File: src/rtl/gpu_pkg.sv
// ============================================================================
//  gpu_pkg
//  Shared screen defaults, framebuffer entry type and writer state encoding.
//  Revision: 1.0
// ============================================================================
`default_nettype none

package gpu_pkg;

    localparam int c_screen_w = 640;
    localparam int c_screen_h = 480;
    localparam int c_addr_w   = 19;
    localparam int c_color_w  = 16;

    typedef struct packed {
        logic [c_addr_w-1:0]  addr;
        logic [c_color_w-1:0] color;
    } fb_entry_t;

    localparam logic [0:0] WR_IDLE = 1'b0;
    localparam logic [0:0] WR_REQ  = 1'b1;

    // Full-width linear address; callers truncate to their address width.
    function automatic logic [31:0] linear_addr(input logic [15:0] x,
                                                input logic [15:0] y,
                                                input int unsigned width);
        return 32'(y) * width + 32'(x);
    endfunction

endpackage

`default_nettype wire

File: src/rtl/pixel_fifo.sv
// ============================================================================
//  pixel_fifo
//  Synchronous FIFO with registered storage, occupancy count and flags.
//  Revision: 1.0
// ============================================================================
`default_nettype none

module pixel_fifo #(
    parameter int WIDTH = 35,
    parameter int DEPTH = 8
) (
    input  logic                     clk,
    input  logic                     rst,
    input  logic                     push,
    input  logic [WIDTH-1:0]         push_data,
    input  logic                     pop,
    output logic [WIDTH-1:0]         head,
    output logic [$clog2(DEPTH):0]   count,
    output logic                     full,
    output logic                     empty
);

    localparam int c_ptr_w = $clog2(DEPTH);

    logic [WIDTH-1:0]   r_mem [DEPTH];
    logic [c_ptr_w-1:0] r_wr_ptr;
    logic [c_ptr_w-1:0] r_rd_ptr;
    logic [c_ptr_w:0]   r_count;
    logic               w_do_push;
    logic               w_do_pop;

    assign full      = (r_count == (c_ptr_w+1)'(DEPTH));
    assign empty     = (r_count == '0);
    assign count     = r_count;
    assign head      = r_mem[r_rd_ptr];
    assign w_do_pop  = pop & ~empty;
    // A pop on the same edge frees the slot a push needs when full.
    assign w_do_push = push & (~full | w_do_pop);

    always_ff @(posedge clk) begin
        if (w_do_push) begin
            r_mem[r_wr_ptr] <= push_data;
        end
    end

    always_ff @(posedge clk) begin
        if (rst) begin
            r_wr_ptr <= '0;
            r_rd_ptr <= '0;
            r_count  <= '0;
        end else begin
            if (w_do_push) begin
                r_wr_ptr <= r_wr_ptr + 1'b1;
            end
            if (w_do_pop) begin
                r_rd_ptr <= r_rd_ptr + 1'b1;
            end
            case ({w_do_push, w_do_pop})
                2'b10:   r_count <= r_count + 1'b1;
                2'b01:   r_count <= r_count - 1'b1;
                default: r_count <= r_count;
            endcase
        end
    end

endmodule

`default_nettype wire

File: src/rtl/raster_pixel_writer.sv
// ============================================================================
//  raster_pixel_writer
//  Dedups, clips and buffers rasterizer pixels, then drains them to the
//  framebuffer over req/ack. Optional clipping: define PIXEL_CLIP_EN.
//  Revision: 1.0
// ============================================================================
`default_nettype none

module raster_pixel_writer
    import gpu_pkg::*;
#(
    parameter int SCREEN_W   = c_screen_w,
    parameter int SCREEN_H   = c_screen_h,
    parameter int ADDR_W     = c_addr_w,
    parameter int COLOR_W    = c_color_w,
    parameter int FIFO_DEPTH = 8
) (
    input  logic               clk,
    input  logic               rst,
    input  logic               pix_valid,
    input  logic [15:0]        pix_x,
    input  logic [15:0]        pix_y,
    input  logic [COLOR_W-1:0] pix_color,
    input  logic               tri_done,
    output logic               pix_ready,
    output logic               fb_req,
    output logic [ADDR_W-1:0]  fb_addr,
    output logic [COLOR_W-1:0] fb_data,
    input  logic               fb_ack,
    output logic               busy,
    output logic [15:0]        drop_cnt
);

    localparam int c_cnt_w   = $clog2(FIFO_DEPTH) + 1;
    localparam int c_entry_w = ADDR_W + COLOR_W;

    logic                      r_tri_d;
    logic                      w_tri_rise;
    logic                      r_last_valid;
    logic [15:0]               r_last_x;
    logic [15:0]               r_last_y;
    logic                      w_accept;
    logic                      w_dup;
    logic                      w_keep;
    logic [ADDR_W-1:0]         w_addr;

    logic                      r_s1_valid;
    logic [ADDR_W-1:0]         r_s1_addr;
    logic [COLOR_W-1:0]        r_s1_color;

    logic                      w_fifo_push;
    logic [c_entry_w-1:0]      w_fifo_head;
    logic [c_cnt_w-1:0]        w_fifo_count;
    logic                      w_fifo_full;
    logic                      w_fifo_empty;
    logic [c_cnt_w:0]          w_occ;

    logic [0:0]                r_state;
    logic [0:0]                w_state_next;
    logic                      w_load;

    assign w_tri_rise = tri_done & ~r_tri_d;
    assign w_accept   = pix_valid & pix_ready;
    assign w_dup      = r_last_valid & (pix_x == r_last_x) & (pix_y == r_last_y);
    assign w_addr     = ADDR_W'(linear_addr(pix_x, pix_y, SCREEN_W));

`ifdef PIXEL_CLIP_EN
    localparam logic [31:0] c_lim_w = 32'(SCREEN_W);
    localparam logic [31:0] c_lim_h = 32'(SCREEN_H);

    logic        w_clip;
    logic [15:0] r_drop_cnt;

    assign w_clip   = (32'(pix_x) >= c_lim_w) | (32'(pix_y) >= c_lim_h);
    assign w_keep   = w_accept & ~w_dup & ~w_clip;
    assign drop_cnt = r_drop_cnt;

    always_ff @(posedge clk) begin
        if (rst) begin
            r_drop_cnt <= '0;
        end else if (w_accept & w_clip & (r_drop_cnt != 16'hFFFF)) begin
            r_drop_cnt <= r_drop_cnt + 16'd1;
        end
    end
`else
    assign w_keep   = w_accept & ~w_dup;
    assign drop_cnt = 16'd0;
`endif

    // A tri_done edge wins over a same-cycle keep: the next triangle starts clean.
    always_ff @(posedge clk) begin
        if (rst) begin
            r_tri_d      <= 1'b0;
            r_last_valid <= 1'b0;
            r_last_x     <= '0;
            r_last_y     <= '0;
        end else begin
            r_tri_d <= tri_done;
            if (w_tri_rise) begin
                r_last_valid <= 1'b0;
            end else if (w_keep) begin
                r_last_valid <= 1'b1;
                r_last_x     <= pix_x;
                r_last_y     <= pix_y;
            end
        end
    end

    always_ff @(posedge clk) begin
        if (rst) begin
            r_s1_valid <= 1'b0;
            r_s1_addr  <= '0;
            r_s1_color <= '0;
        end else begin
            r_s1_valid <= w_keep;
            if (w_keep) begin
                r_s1_addr  <= w_addr;
                r_s1_color <= pix_color;
            end
        end
    end

    // Stage 1 is counted in the occupancy, so it always finds a free slot.
    assign w_occ       = {1'b0, w_fifo_count} + {{c_cnt_w{1'b0}}, r_s1_valid};
    assign pix_ready   = (w_occ < (c_cnt_w+1)'(FIFO_DEPTH));
    assign w_fifo_push = r_s1_valid & (~w_fifo_full | w_load);

    pixel_fifo #(
        .WIDTH (c_entry_w),
        .DEPTH (FIFO_DEPTH)
    ) u_fifo (
        .clk       (clk),
        .rst       (rst),
        .push      (w_fifo_push),
        .push_data ({r_s1_addr, r_s1_color}),
        .pop       (w_load),
        .head      (w_fifo_head),
        .count     (w_fifo_count),
        .full      (w_fifo_full),
        .empty     (w_fifo_empty)
    );

    always_ff @(posedge clk) begin
        if (rst) begin
            r_state <= WR_IDLE;
        end else begin
            r_state <= w_state_next;
        end
    end

    always_comb begin
        w_state_next = r_state;
        case (r_state)
            WR_IDLE: if (!w_fifo_empty)          w_state_next = WR_REQ;
            WR_REQ:  if (fb_ack && w_fifo_empty) w_state_next = WR_IDLE;
            default:                             w_state_next = WR_IDLE;
        endcase
    end

    always_comb begin
        fb_req = 1'b0;
        w_load = 1'b0;
        case (r_state)
            WR_IDLE: w_load = ~w_fifo_empty;
            WR_REQ: begin
                fb_req = 1'b1;
                w_load = fb_ack & ~w_fifo_empty;
            end
            default: ;
        endcase
    end

    always_ff @(posedge clk) begin
        if (rst) begin
            fb_addr <= '0;
            fb_data <= '0;
        end else if (w_load) begin
            fb_addr <= w_fifo_head[c_entry_w-1:COLOR_W];
            fb_data <= w_fifo_head[COLOR_W-1:0];
        end
    end

    assign busy = r_s1_valid | (w_fifo_count != '0) | fb_req;

endmodule

`default_nettype wire

File: config.mk
export PLATFORM = ihp-sg13g2
export DESIGN_NAME = raster_pixel_writer
export DESIGN_NICKNAME = d
export VERILOG_FILES = /design/src/rtl/gpu_pkg.sv /design/src/rtl/pixel_fifo.sv /design/src/rtl/raster_pixel_writer.sv
export SDC_FILE = /design/constraint.sdc
export NUM_CORES = 1
export LEC_CHECK = 0
export ABC_AREA = 0
export CORE_UTILIZATION = 50
export DETAILED_ROUTE_END_ITERATION = 12
export DONT_BUFFER_PORTS = 1
export PLACE_DENSITY = 0.77
export SLEW_MARGIN = 30
export SYNTH_ARGS = -nofsm -noshare
export SYNTH_HDL_FRONTEND = slang
export SYNTH_SLANG_ARGS = --single-unit
File: constraint.sdc
create_clock -name clk -period 2.55 [get_ports clk]
set_clock_uncertainty 0.05 [all_clocks]
set_input_delay 0.255 -clock clk [delete_from_list [all_inputs] [get_ports clk]]
set_output_delay 0.255 -clock clk [all_outputs]
set_load 0.02 [all_outputs]
# Yosys cells after proc, flatten, opt, wreduce, memory -nomap -nowiden

Memory sizes are Yosys's and may differ from the RTL's. A register that Yosys moved wholly into a read port is not among the register bits.
Cells that the tools add are included.

Bits of input ports: 53
Output and inout port bits: 54
Bits in registers: 81
Bits in read-only memories: 0
RAM bits: 280
Bits in latches: 0
Memories kept: 1

Div/mod/pow operators: 0
Reductions and logical operators: 6
$add $sub $neg: 6
Multiplexer cells: 8
$mul: 1
Eq/ne operators: 5
Order comparisons: 1
Bitwise logic cells: 19
Shifts and indexed selects: 0

Memories:

| name         | depth | bits a word | read ports | clocked after memory_dff | wr ports | line             | RTL |
|---|---|---|---|---|---|---|---|
| u_fifo.r_mem | 8     | 35          | 1          | 1                        | 1        | pixel_fifo.sv:25 | `logic [WIDTH-1:0] r_mem [DEPTH];` |

Operators with widths:

| operator                                           | count |
|---|---|
| == test 16 bit                                     | 2 |
| adder 19 x 16 -> 19 bit                            | 1 |
| multiplier 16 x 3 -> 12 bit, second input constant | 1 |
| bitwise AND 1 bit                                  | 9 |
| one-hot mux 4 bit (2 select lines)                 | 1 |
| adder 3 x 1 -> 3 bit, second input constant        | 2 |
| inverter 1 bit                                     | 6 |
| adder 4 x 1 -> 5 bit                               | 1 |
| < comparator 5 x 4 -> 1 bit, second input constant | 1 |
| 2-to-1 mux 1 bit                                   | 5 |
| adder 4 x 1 -> 4 bit, second input constant        | 1 |
| == test 4 bit, second input constant               | 1 |
| logical NOT 4 bit                                  | 1 |
| bitwise OR 1 bit                                   | 4 |
| one-hot mux 1 bit (2 select lines)                 | 2 |
| nonzero test 4 bit                                 | 1 |
| subtractor 4 x 1 -> 4 bit, second input constant   | 1 |
| == test 2 x 1 -> 1 bit, second input constant      | 1 |
| == test 2 bit, second input constant               | 1 |
| AND reduction 2 bit                                | 1 |
| nonzero test 2 bit                                 | 1 |
| OR reduction 2 bit                                 | 1 |
| logical AND 1 bit                                  | 1 |

# Logic depth before layout (Yosys ltp)

Gate-level depths: netlist of the first run.

Depth after elaboration: 9
Gate-level depth with buffers: 16
Mapped depth without buffers: 10

# Hierarchy

A second synthesis of the first run with hierarchy kept.

Cells, all modules: 1575
Area total of the unflattened synthesis: 36721.4 um^2

By module, submodules not included:

| module              | area an instance (um^2) | times used | cells each |
|---|---|---|---|
| pixel_fifo          | 25229.2                 | 1          | 842 |
| raster_pixel_writer | 11492.2                 | 1          | 733 |

# Least setup slack after synthesis of the first run

Ideal clock, no wire load.

Path kind: input to register
Start point: input pix_y[1]
End point: register r_s1_addr[18]
Slack: 0.691 ns
Arrival: 1.683 ns
Library setup time: 0.125 ns
Stages on the path: 14
Path through: buf_8 buf_8 buf_8 nor2b_1 a22oi_1 a21oi_1 nor3_2 nand4_1 a221oi_1 or3_1 buf_1 and4_1 a21o_2 nand3_1

Cells in the longest elaborated chain, start to end: 4
Elaborated cells between the ends (all ways): 6

RTL lines:

| element                                                         | line                       | RTL |
|---|---|---|
| start, declared                                                 | raster_pixel_writer.sv:22  | `input logic [15:0] pix_y,` |
| branches (longest 4 deep; another with adder 19 x 16 -> 19 bit) | --                         |  |
| end signal, assigned                                            | raster_pixel_writer.sv:117 | `r_s1_addr <= w_addr;` |
| end, declared                                                   | raster_pixel_writer.sv:48  | `logic [ADDR_W-1:0] r_s1_addr;` |

Several ways; the timed one is not identified.
A chain may end at the register's enable or synchronous reset.

# Worst setup path in the final report of the first run

Start point: register r_state
End point: memory u_fifo.r_mem[4][15]

Cells in the longest elaborated chain, start to end: 7
Elaborated cells between the ends (all ways): 9

RTL lines:

| element                                                      | line                                         | RTL |
|---|---|---|
| start, declared                                              | raster_pixel_writer.sv:58                    | `logic [0:0] r_state;` |
| start signal, assigned                                       | raster_pixel_writer.sv:147                   | `r_state <= w_state_next;` |
| inverter 1 bit                                               | --                                           |  |
| one-hot mux 1 bit (2 select lines) (*)                       | raster_pixel_writer.sv:163                   | `case (r_state)` |
| bitwise OR 1 bit / bitwise AND 1 bit (equally long branches) | raster_pixel_writer.sv:126, pixel_fifo.sv:36 |  |
| bitwise AND 1 bit / bitwise OR 1 bit (equally long branches) | raster_pixel_writer.sv:126, pixel_fifo.sv:38 |  |
| bitwise AND 1 bit (*)                                        | pixel_fifo.sv:38                             | `assign w_do_push = push & (~full \| w_do_pop);` |
| 2-to-1 mux 1 bit (*)                                         | pixel_fifo.sv:41                             | `if (w_do_push) begin` |
| 2-to-1 mux 1 bit (not written as such) (*)                   | pixel_fifo.sv:42                             | `r_mem[r_wr_ptr] <= push_data;` |
| end, declared                                                | pixel_fifo.sv:25                             |  |

Mark *: on every way between the ends. The rest lies on a longest branch, timed or not.

==> results of run 1 <==
## logic make-up after synthesis
| logic type | count (synthesis) | synth area share (%) |
|---|---|---|
| AND/OR/NAND/NOR | 441 | 10.3 |
| multiplexers | 351 | 21.8 |
| AO/OA/AOI/OAI | 165 | 4.54 |
| other | 2 | 0.0408 |
| buffers and inverters | 216 | 5.98 |
| XOR/XNOR | 69 | 2.81 |
| flip-flops | 396 | 54.5 |
## flip-flops by register name (all words and copies together), names as in the netlist
signal and cells:
u_fifo.count 4, fb_addr 19, r_s1_valid 1, r_last_y 16, r_s1_color 16, r_last_valid 1
r_s1_addr 19, r_state 1, fb_data 16, r_tri_d 1, u_fifo.r_rd_ptr 3, u_fifo.r_wr_ptr 3
u_fifo.r_mem 280, r_last_x 16
## cell type report
class                           count  share of cell area [%]
Multi-Input combinational cell   1026                    34.0
Timing Repair Buffer              201                    4.78
Clock buffer                       65                    6.67
Clock inverter                      1                  0.0264
Inverter                           18                   0.259
Tie cell                          412                    7.24
Sequential cell                   396                    47.0
## repair_timing
action	CTS	global route
hold buffers	50	1
hold endpoints to repair	65	4
setup buffers	0	0
## synth_stat cells (3+ instances only)
| master | count |
|---|---|
| mux4_1 | 70 |
| nand2_1 | 181 |
| and3_1 | 4 |
| or2_1 | 7 |
| and2_1 | 7 |
| buf_4 | 7 |
| nor3_1 | 22 |
| nor2_1 | 73 |
| inv_1 | 15 |
| a221oi_1 | 12 |
| nand3_1 | 59 |
| o21ai_1 | 57 |
| buf_8 | 10 |
| nand4_1 | 12 |
| xnor2_1 | 45 |
| nor2b_1 | 17 |
| or4_1 | 3 |
| nand2b_1 | 39 |
| dfrbpq_1 | 396 |
| a22oi_1 | 6 |
| buf_16 | 8 |
| a21oi_1 | 80 |
| a21o_1 | 7 |
| buf_1 | 137 |
| buf_2 | 36 |
| mux2_1 | 281 |
| nor4_1 | 6 |
| xor2_1 | 24 |
## power breakdown
group	switching [uW]	internal, uW	total [uW]
Clock	1820	3430	5250
Sequential	316	9140	9460
Combinational	1170	1430	2600
## per-layer routing
layer | global-route usage [%] | vias up | share of wire, %
Metal1 | - | 6581 | -
Metal2 | 22.4 | 5777 | 55
Metal5 | 0 | - | 0.0048
Metal4 | 0.0234 | 2 | 2.1
Metal3 | 13.7 | 236 | 42
## worst paths after layout
kind                              from                       endpoint  slack, ns
max reg2reg         r_state$_SDFF_PP0_  u_fifo.r_mem[4][15]$_DFFE_PP_       0.37
min                                rst     r_s1_addr[13]$_SDFFE_PP0P_      -0.05
min reg2reg  r_s1_addr[2]$_SDFFE_PP0P_      r_s1_addr[2]$_SDFFE_PP0P_       0.24
max                 r_state$_SDFF_PP0_  u_fifo.r_mem[4][15]$_DFFE_PP_       0.37
## stage by stage
step / util [%] / instance area, sq um
global placement: 53.5 / 37700
global route: 58.6 / 41300
floorplan: - / 38600
detailed placement: 53.5 / 37700
finish: 58.6 / 41300
CTS: 58.5 / 41300
## worst max-delay path: cells and delay by family, from the launching register on
kind                   cells  cell delay [ns]
flip-flops                 1             0.23
AND/OR/NAND/NOR            6             1.23
buffers and inverters      1             0.33
multiplexers               1             0.20
==> flow_metrics.tcl, run 1 <==
set metrics [dict create \
    crit_fanout 8 \
    drtAntennaViolNets 0 \
    yosysWarnings 1 \
    cts_made_buffers 59 \
    clkSinkCount 396 \
    path_clk_slew_ns 0.03 \
    finalSetupViolCount 0 \
    dp_slack_ns 0.399 \
    core_area_sq_um 70500 \
    most-common-layout-cells "dfrbpq_1, tiehi, mux2_1" \
    tap_cells 0 \
    drv_fanout 0 \
    avgRoutedWirePerCell_microns 29.3 \
    antenna_found_initial 0 \
    route.detailed.drc 0 \
    h-tree-depth 3 \
    slowest_delay_ns 0.58 \
    synth-main-ff-cell "dfrbpq_1" \
    seq_area_sq_um 19400 \
    drive_gt1_share_pct 4.67 \
    worst-endpoint-arrival_ns 2.34 \
    path_cells "nor2b_1 -> nand2_1 -> nor3_1 -> nand2b_1 -> or2_1 -> nor2_1 -> buf_2 -> mux2_1" \
    rr_worst_depth 8 \
    rsz0062_at_grt "no" \
    cts_root_buf "buf_8" \
    syn_area_sq_um 35600 \
    ys_seq_area_share_pct 54.5 \
    ys_top_cells_by_area "dfrbpq_1, mux2_1, mux4_1" \
    ys_types 42 \
    nets 2167 \
    cts_tree "done" \
    dp_cells 2001 \
    fmax_mhz 459 \
    grt-ovfl-total 0 \
    rows 70 \
    final_cells 2119 \
    yosys.area.top_type "dfrbpq_1" \
    n_fill_cell 3411 \
    fin_crit_sh_pct 85.4 \
    ios 107 \
    drt-metal2-wl_microns 34400 \
    drv_slew 0 \
    drt_iter0_markers 671 \
    wl_metal4_microns 1320 \
    ir_worst_vdd_uv 9280 \
    cts_buffer_depth 3 \
    grt_usage_pct 8.84 \
    fin_crit_ns 2.18 \
    initial_core_util_pct 50.5 \
    layout_setup_ws_ns 0.372 \
    end_kind "flip-flop" \
    crit_type "flip-flop to flip-flop" \
    total_power_uw 17300 \
    grt_pass1_wl_microns 96100 \
    multi_input_area_sq_um 14100 \
    port-buffer-count 0 \
    p_leak_uw 2.10 \
    die_area_sq_um 91100 \
    gp_congestion 0.481 \
    slew_headroom_pct 70.9 \
    dr.pass1.iters 4 \
    via_per_inst 5.94 \
    hold_slack_ns -0.0468 \
    dp_hpwl_microns 43900 \
    ys_ff_latch 396 \
    die_x_microns 302 \
    status "finished, violations left" \
    first_global_vias 13300 \
    start_kind "flip-flop" \
    ctsResizeCount 0 \
    synthToLayoutAreaGrowth_pct 16.0 \
    cap_viol_max_count 0 \
    slowest_stage "nor2_1" \
    finalSetupTns_ns 0 \
    hp-class "input pin to flip-flop" \
    wl_microns 62100 \
    hold_viol_final 97 \
    vias 12600 \
    cp.required_ns 2.72 \
    synth_cells 1640 \
    diodes 0 \
    wl_metal3_microns 26400 \
    die_y_microns 302 \
    clk_latency_ns 0.35 \
    powerDensity_nw_per_um2 419 \
    grt_max_degree 106 \
    violations "hold timing" \
    syn_area_per_cell_sq_um 21.7 \
    synth_top_cell_area_share_pct 54.5 \
    worstHoldPathCells 1 \
    tightest_slew_ns 0.731 \
]
No activity file was read; power rests on OpenSTA's default activity.
==> run 2, diff against run 1 <==
- PLACE_DENSITY: 0.77 -> 0.7
==> flow_metrics.tcl, run 2 (same netlist as run 1, synthesis figures left out) <==
set metrics [dict create \
    status "finished clean" \
    path_common_cell "nand4_1" \
    die_area_sq_um 91100 \
    initial_core_util_pct 50.5 \
    largest_register_ffs 280 \
    cap_viol_max_count 0 \
    path_cells "xnor2_1 -> nand4_1 -> nor4_1 -> and4_1 -> nand4_1 -> nand3_1 -> buf_8 -> or2_1 -> buf_1 -> nand2_1 -> a21oi_1 -> dlygate4sd3_1" \
    r2r_start "r_last_y[12]$_SDFFE_PP0P_" \
    crit_fanout 7 \
    drv_fanout 0 \
    nets 2199 \
    cts_root_buf "buf_8" \
    drt_iter0_markers 566 \
    avgRoutedWirePerCell_microns 29.0 \
    fin_crit_ns 2.37 \
    most-common-layout-cells "dfrbpq_1, tiehi, mux2_1" \
    drtAntennaViolNets 0 \
    die_y_microns 302 \
    cp_num_buf_inv 3 \
    wl_microns 62300 \
    p_leak_uw 2.07 \
    fmax_mhz 422 \
    top_regs "u_fifo.r_mem (280), fb_addr (19), r_s1_addr (19)" \
    cp.required_ns 2.73 \
    total_power_uw 17400 \
    slowest_delay_ns 0.39 \
    hp-class "input pin to flip-flop" \
    grt_max_degree 92 \
    ios 107 \
    first_global_vias 13400 \
    core_area_sq_um 70500 \
    antenna_found_initial 0 \
    cp-startpoint "r_last_y[12]$_SDFFE_PP0P_" \
    grt_usage_pct 8.73 \
    slew_headroom_pct 82.8 \
    drv_slew 0 \
    dr.pass1.iters 5 \
    finalSetupViolCount 0 \
    synthToLayoutAreaGrowth_pct 16.9 \
    start_kind "flip-flop" \
    slowest_stage "dlygate4sd3_1" \
    hp-start "rst" \
    route.detailed.drc 0 \
    hold_viol_final 0 \
    vias 12600 \
    crit_type "flip-flop to flip-flop" \
    die_x_microns 302 \
    h-tree-depth 3 \
    tap_cells 0 \
    via_per_inst 5.87 \
    drive_gt1_share_pct 4.97 \
    rsz0062_at_grt "no" \
    end_kind "flip-flop" \
    clk_latency_ns 0.35 \
    cts_buffer_depth 3 \
    ctsResizeCount 0 \
    gp_congestion 0.478 \
    tightest_slew_ns 0.432 \
    cp_top_family "simple AND/OR/NAND/NOR gates" \
    dp_hpwl_microns 43700 \
    cts_tree "done" \
    n_fill_cell 3451 \
    fin_crit_sh_pct 92.9 \
    largest-register "u_fifo.r_mem" \
    grt-ovfl-total 0 \
    clkSinkCount 396 \
    finish.utilization_pct 59.0 \
    path_clk_slew_ns 0.03 \
    powerDensity_nw_per_um2 417 \
    rows 70 \
    grt_pass1_wl_microns 94800 \
    worst-endpoint-arrival_ns 2.55 \
    finalSetupTns_ns 0 \
    ir_worst_vdd_uv 12600 \
    cts_made_buffers 59 \
    diodes 0 \
    port-buffer-count 0 \
]
[run 2: cell count changes in the layout (fill, tap and decap cells not counted)]
cell           delta
buf_1            +20
dlygate4sd3_1     +4
buf_2             +3
buf_4             +3
buf_8             +2
[run 2: area by class of cell]
type	count	area (sq um)	share of cell area [%]
Clock inverter	1	10.9	0.0262
Sequential cell	396	19400	46.6
Timing Repair Buffer	233	2300	5.53
Inverter	18	107	0.257
Multi-Input combinational cell	1026	14100	33.8
Clock buffer	65	2750	6.61
Tie cell	412	2990	7.19
[run 2: path summary, 6_finish.rpt]
kind	end	slack (ns)	depth (start not counted)
setup / recovery	r_last_y[12]$_SDFFE_PP0P_	0.18	12
hold / removal	u_fifo.count[3]$_SDFFE_PP0P_	0.04	3
setup reg to reg	r_last_y[12]$_SDFFE_PP0P_	0.18	12
hold reg to reg	r_s1_addr[11]$_SDFFE_PP0P_	0.24	2
[run 2: per-layer routing]
layer | GRT usage [%] | up-vias | part of all wire (%) | routed length, microns
Metal1 | - | 6664 | - | -
Metal2 | 21.4 | 5796 | 55 | 34000
Metal3 | 14.0 | 176 | 44 | 27200
Metal4 | 0.211 | 0 | 1.7 | 1060
Metal5 | 0 | - | 0 | 0
[run 2: timing repair]
| item | in CTS | in global routing |
|---|---|---|
| setup buffers | 0 | 3 |
| endpoints found under the setup margin | 0 | 2 |
| hold buffers | 55 | 0 |
| hold endpoints to repair | 101 | 0 |
[run 2: worst min-delay path, cell delays in order]
cell and delay [ns]:
inv_1 0.05, o21ai_1 0.05, nor3_1 0.03
[run 2: stage by stage]
stage | area (sq um) | hold slack, ns | instances | setup WS, ns
after global routing | 41600 | 0.0134 | 2151 | 0.0649
final | 41600 | 0.0375 | 2151 | 0.181
after global placement | 37800 | 0.230 | 2009 | 0.481
after detailed placement | 37800 | 0.236 | 2009 | 0.471
after floorplan | 38600 | 0.233 | 2050 | 0.691
after CTS | 41400 | 0.0210 | 2130 | 0.0468
[run 2: where the power goes]
part / total [uW] / switching [uW] / internal [uW]
registers: 9460 / 316 / 9140
clock network: 5260 / 1830 / 3430
logic: 2640 / 1200 / 1450
==> run 3, diff against run 2 <==
--- a/config.mk
+++ b/config.mk
@@ -8,4 +8,5 @@
 export ABC_AREA = 0
 export CORE_UTILIZATION = 50
+export CTS_CLUSTER_SIZE = 5
 export DETAILED_ROUTE_END_ITERATION = 12
 export DONT_BUFFER_PORTS = 1
--- a/constraint.sdc
+++ b/constraint.sdc
@@ -3,3 +3,3 @@
 set_input_delay 0.255 -clock clk [delete_from_list [all_inputs] [get_ports clk]]
 set_output_delay 0.255 -clock clk [all_outputs]
-set_load 0.02 [all_outputs]
+set_load 0.01 [all_outputs]
==> flow_metrics.tcl, run 3 (same netlist as run 1, synthesis figures left out) <==
set metrics [dict create \
    grt-ovfl-total 0 \
    worst-endpoint-arrival_ns 2.59 \
    cts_root_buf "buf_8" \
    n_fill_cell 3313 \
    gp_congestion 0.478 \
    dr.pass1.iters 4 \
    status "finished, violations left" \
    die_area_sq_um 91100 \
    top_regs "u_fifo.r_mem (280), fb_addr (19), r_s1_addr (19)" \
    antenna_found_initial 0 \
    drtAntennaViolNets 0 \
    drt_iter0_markers 573 \
    avgRoutedWirePerCell_microns 29.3 \
    slowest_stage "dlygate4sd3_1" \
    initial_core_util_pct 50.5 \
    cts_buffer_depth 3 \
    synthToLayoutAreaGrowth_pct 21.9 \
    die_y_microns 302 \
    drv_fanout 1 \
    hp-start "pix_x[9]" \
    fin_crit_sh_pct 92.2 \
    start_kind "flip-flop" \
    clkSinkCount 396 \
    drive_gt1_share_pct 6.16 \
    clk_latency_ns 0.41 \
    finalSetupViolCount 0 \
    path_cells "xnor2_1 -> nand4_1 -> nor4_1 -> and4_1 -> nand4_1 -> nand3_1 -> buf_1 -> inv_2 -> buf_2 -> buf_1 -> nand2_1 -> a21oi_1 -> dlygate4sd3_1" \
    p_leak_uw 2.02 \
    most-common-layout-cells "dfrbpq_1, tiehi, mux2_1" \
    hp-class "input pin to flip-flop" \
    fmax_mhz 425 \
    finish.utilization_pct 61.5 \
    r2r_end "r_s1_color[10]$_SDFFE_PP0P_" \
    wl_microns 64400 \
    end_kind "flip-flop" \
    first_global_vias 13500 \
    finalSetupTns_ns 0 \
    path_clk_slew_ns 0.02 \
    drv_slew 0 \
    dp_slack_ns 0.411 \
    die_x_microns 302 \
    crit_type "flip-flop to flip-flop" \
    violations "fanout limit" \
    r2r_slack_ns 0.20 \
    rr_worst_depth 13 \
    cts_made_buffers 97 \
    powerDensity_nw_per_um2 457 \
    cp.required_ns 2.79 \
    layout_setup_ws_ns 0.199 \
    seq_area_sq_um 19400 \
    largest_register_ffs 280 \
    largest-register "u_fifo.r_mem" \
    tap_cells 0 \
    vias 12900 \
    port-buffer-count 0 \
    ir_worst_vdd_uv 24700 \
    slew_headroom_pct 80.0 \
    slowest_delay_ns 0.40 \
    hold_slack_ns 0.0698 \
    core_area_sq_um 70500 \
    grt_usage_pct 9.01 \
    diodes 0 \
    total_power_uw 19800 \
    nets 2246 \
    grt_pass1_wl_microns 97300 \
    h-tree-depth 4 \
    fin_crit_ns 2.35 \
    tightest_slew_ns 0.501 \
    min_to "r_s1_addr[9]$_SDFFE_PP0P_" \
    worstHoldPathCells 4 \
    cts_tree "done" \
    hold_viol_final 0 \
    via_per_inst 5.87 \
    dp_hpwl_microns 43300 \
    cap_viol_max_count 0 \
    rows 70 \
    rsz0062_at_grt "no" \
    grt_max_degree 99 \
    multi_input_area_sq_um 14100 \
    r2r_start "r_last_x[2]$_SDFFE_PP0P_" \
    ios 107 \
    crit_fanout 8 \
    route.detailed.drc 0 \
]
run 3: timing repair:
action	CTS	global route
gates resized for setup	0	2
hold buffers	64	0
endpoints found under the hold margin	110	0
setup buffers	0	3
endpoints found under the setup margin	0	9
run 3: per-stage QoR:
step,instances,area [sq um]
6_report,2193,43400
3_3_place_gp,2009,37800
3_5_place_dp,2009,37800
5_1_grt,2193,43400
4_1_cts,2172,43200
2_1_floorplan,2050,38600
run 3: where the power goes:
part | internal [uW] | switching (uW)
Sequential | 9150 | 264
Clock | 5510 | 2240
Combinational | 1470 | 1200
run 3: layer usage:
layer	up-vias	part of all wire [%]	routed length (microns)	GRT usage, %
Metal5	-	0.020	13	0
Metal4	5	1.8	1140	0.178
Metal3	181	43	27900	14.3
Metal2	5909	55	35300	22.4
Metal1	6770	-	-	-
run 3: critical path: cells and delay by family (launching register included):
| kind | cells | cell delay (ns) |
|---|---|---|
| compound gates | 1 | 0.07 |
| flops | 1 | 0.20 |
| buf+inv | 5 | 0.89 |
| simple gates | 6 | 0.91 |
| xor+xnor | 1 | 0.11 |
run 3: worst max path at each step:
stage / start / endpoint / slack (ns) / depth (start not counted)
after floorplan: pix_y[1] / r_s1_addr[18]$_SDFFE_PP0P_ / 0.69 / 14
after global placement: pix_x[2] / r_s1_color[0]$_SDFFE_PP0P_ / 0.45 / 11
after detailed placement: pix_x[2] / r_s1_color[0]$_SDFFE_PP0P_ / 0.41 / 11
after CTS: rst / r_s1_addr[17]$_SDFFE_PP0P_ / 0.01 / 5
after global routing: r_last_x[2]$_SDFFE_PP0P_ / r_s1_color[15]$_SDFFE_PP0P_ / 0.03 / 13
final: r_last_x[2]$_SDFFE_PP0P_ / r_s1_color[10]$_SDFFE_PP0P_ / 0.20 / 13
run 3: layout make-up:
class / count / share of cell area, %
tie: 412 / 6.89
sequential: 396 / 44.7
multi-input combinational: 1026 / 32.4
clock buffer: 98 / 10.1
inverter: 18 / 0.247
clock inverter: 1 / 0.0125
timing repair buffer: 242 / 5.58
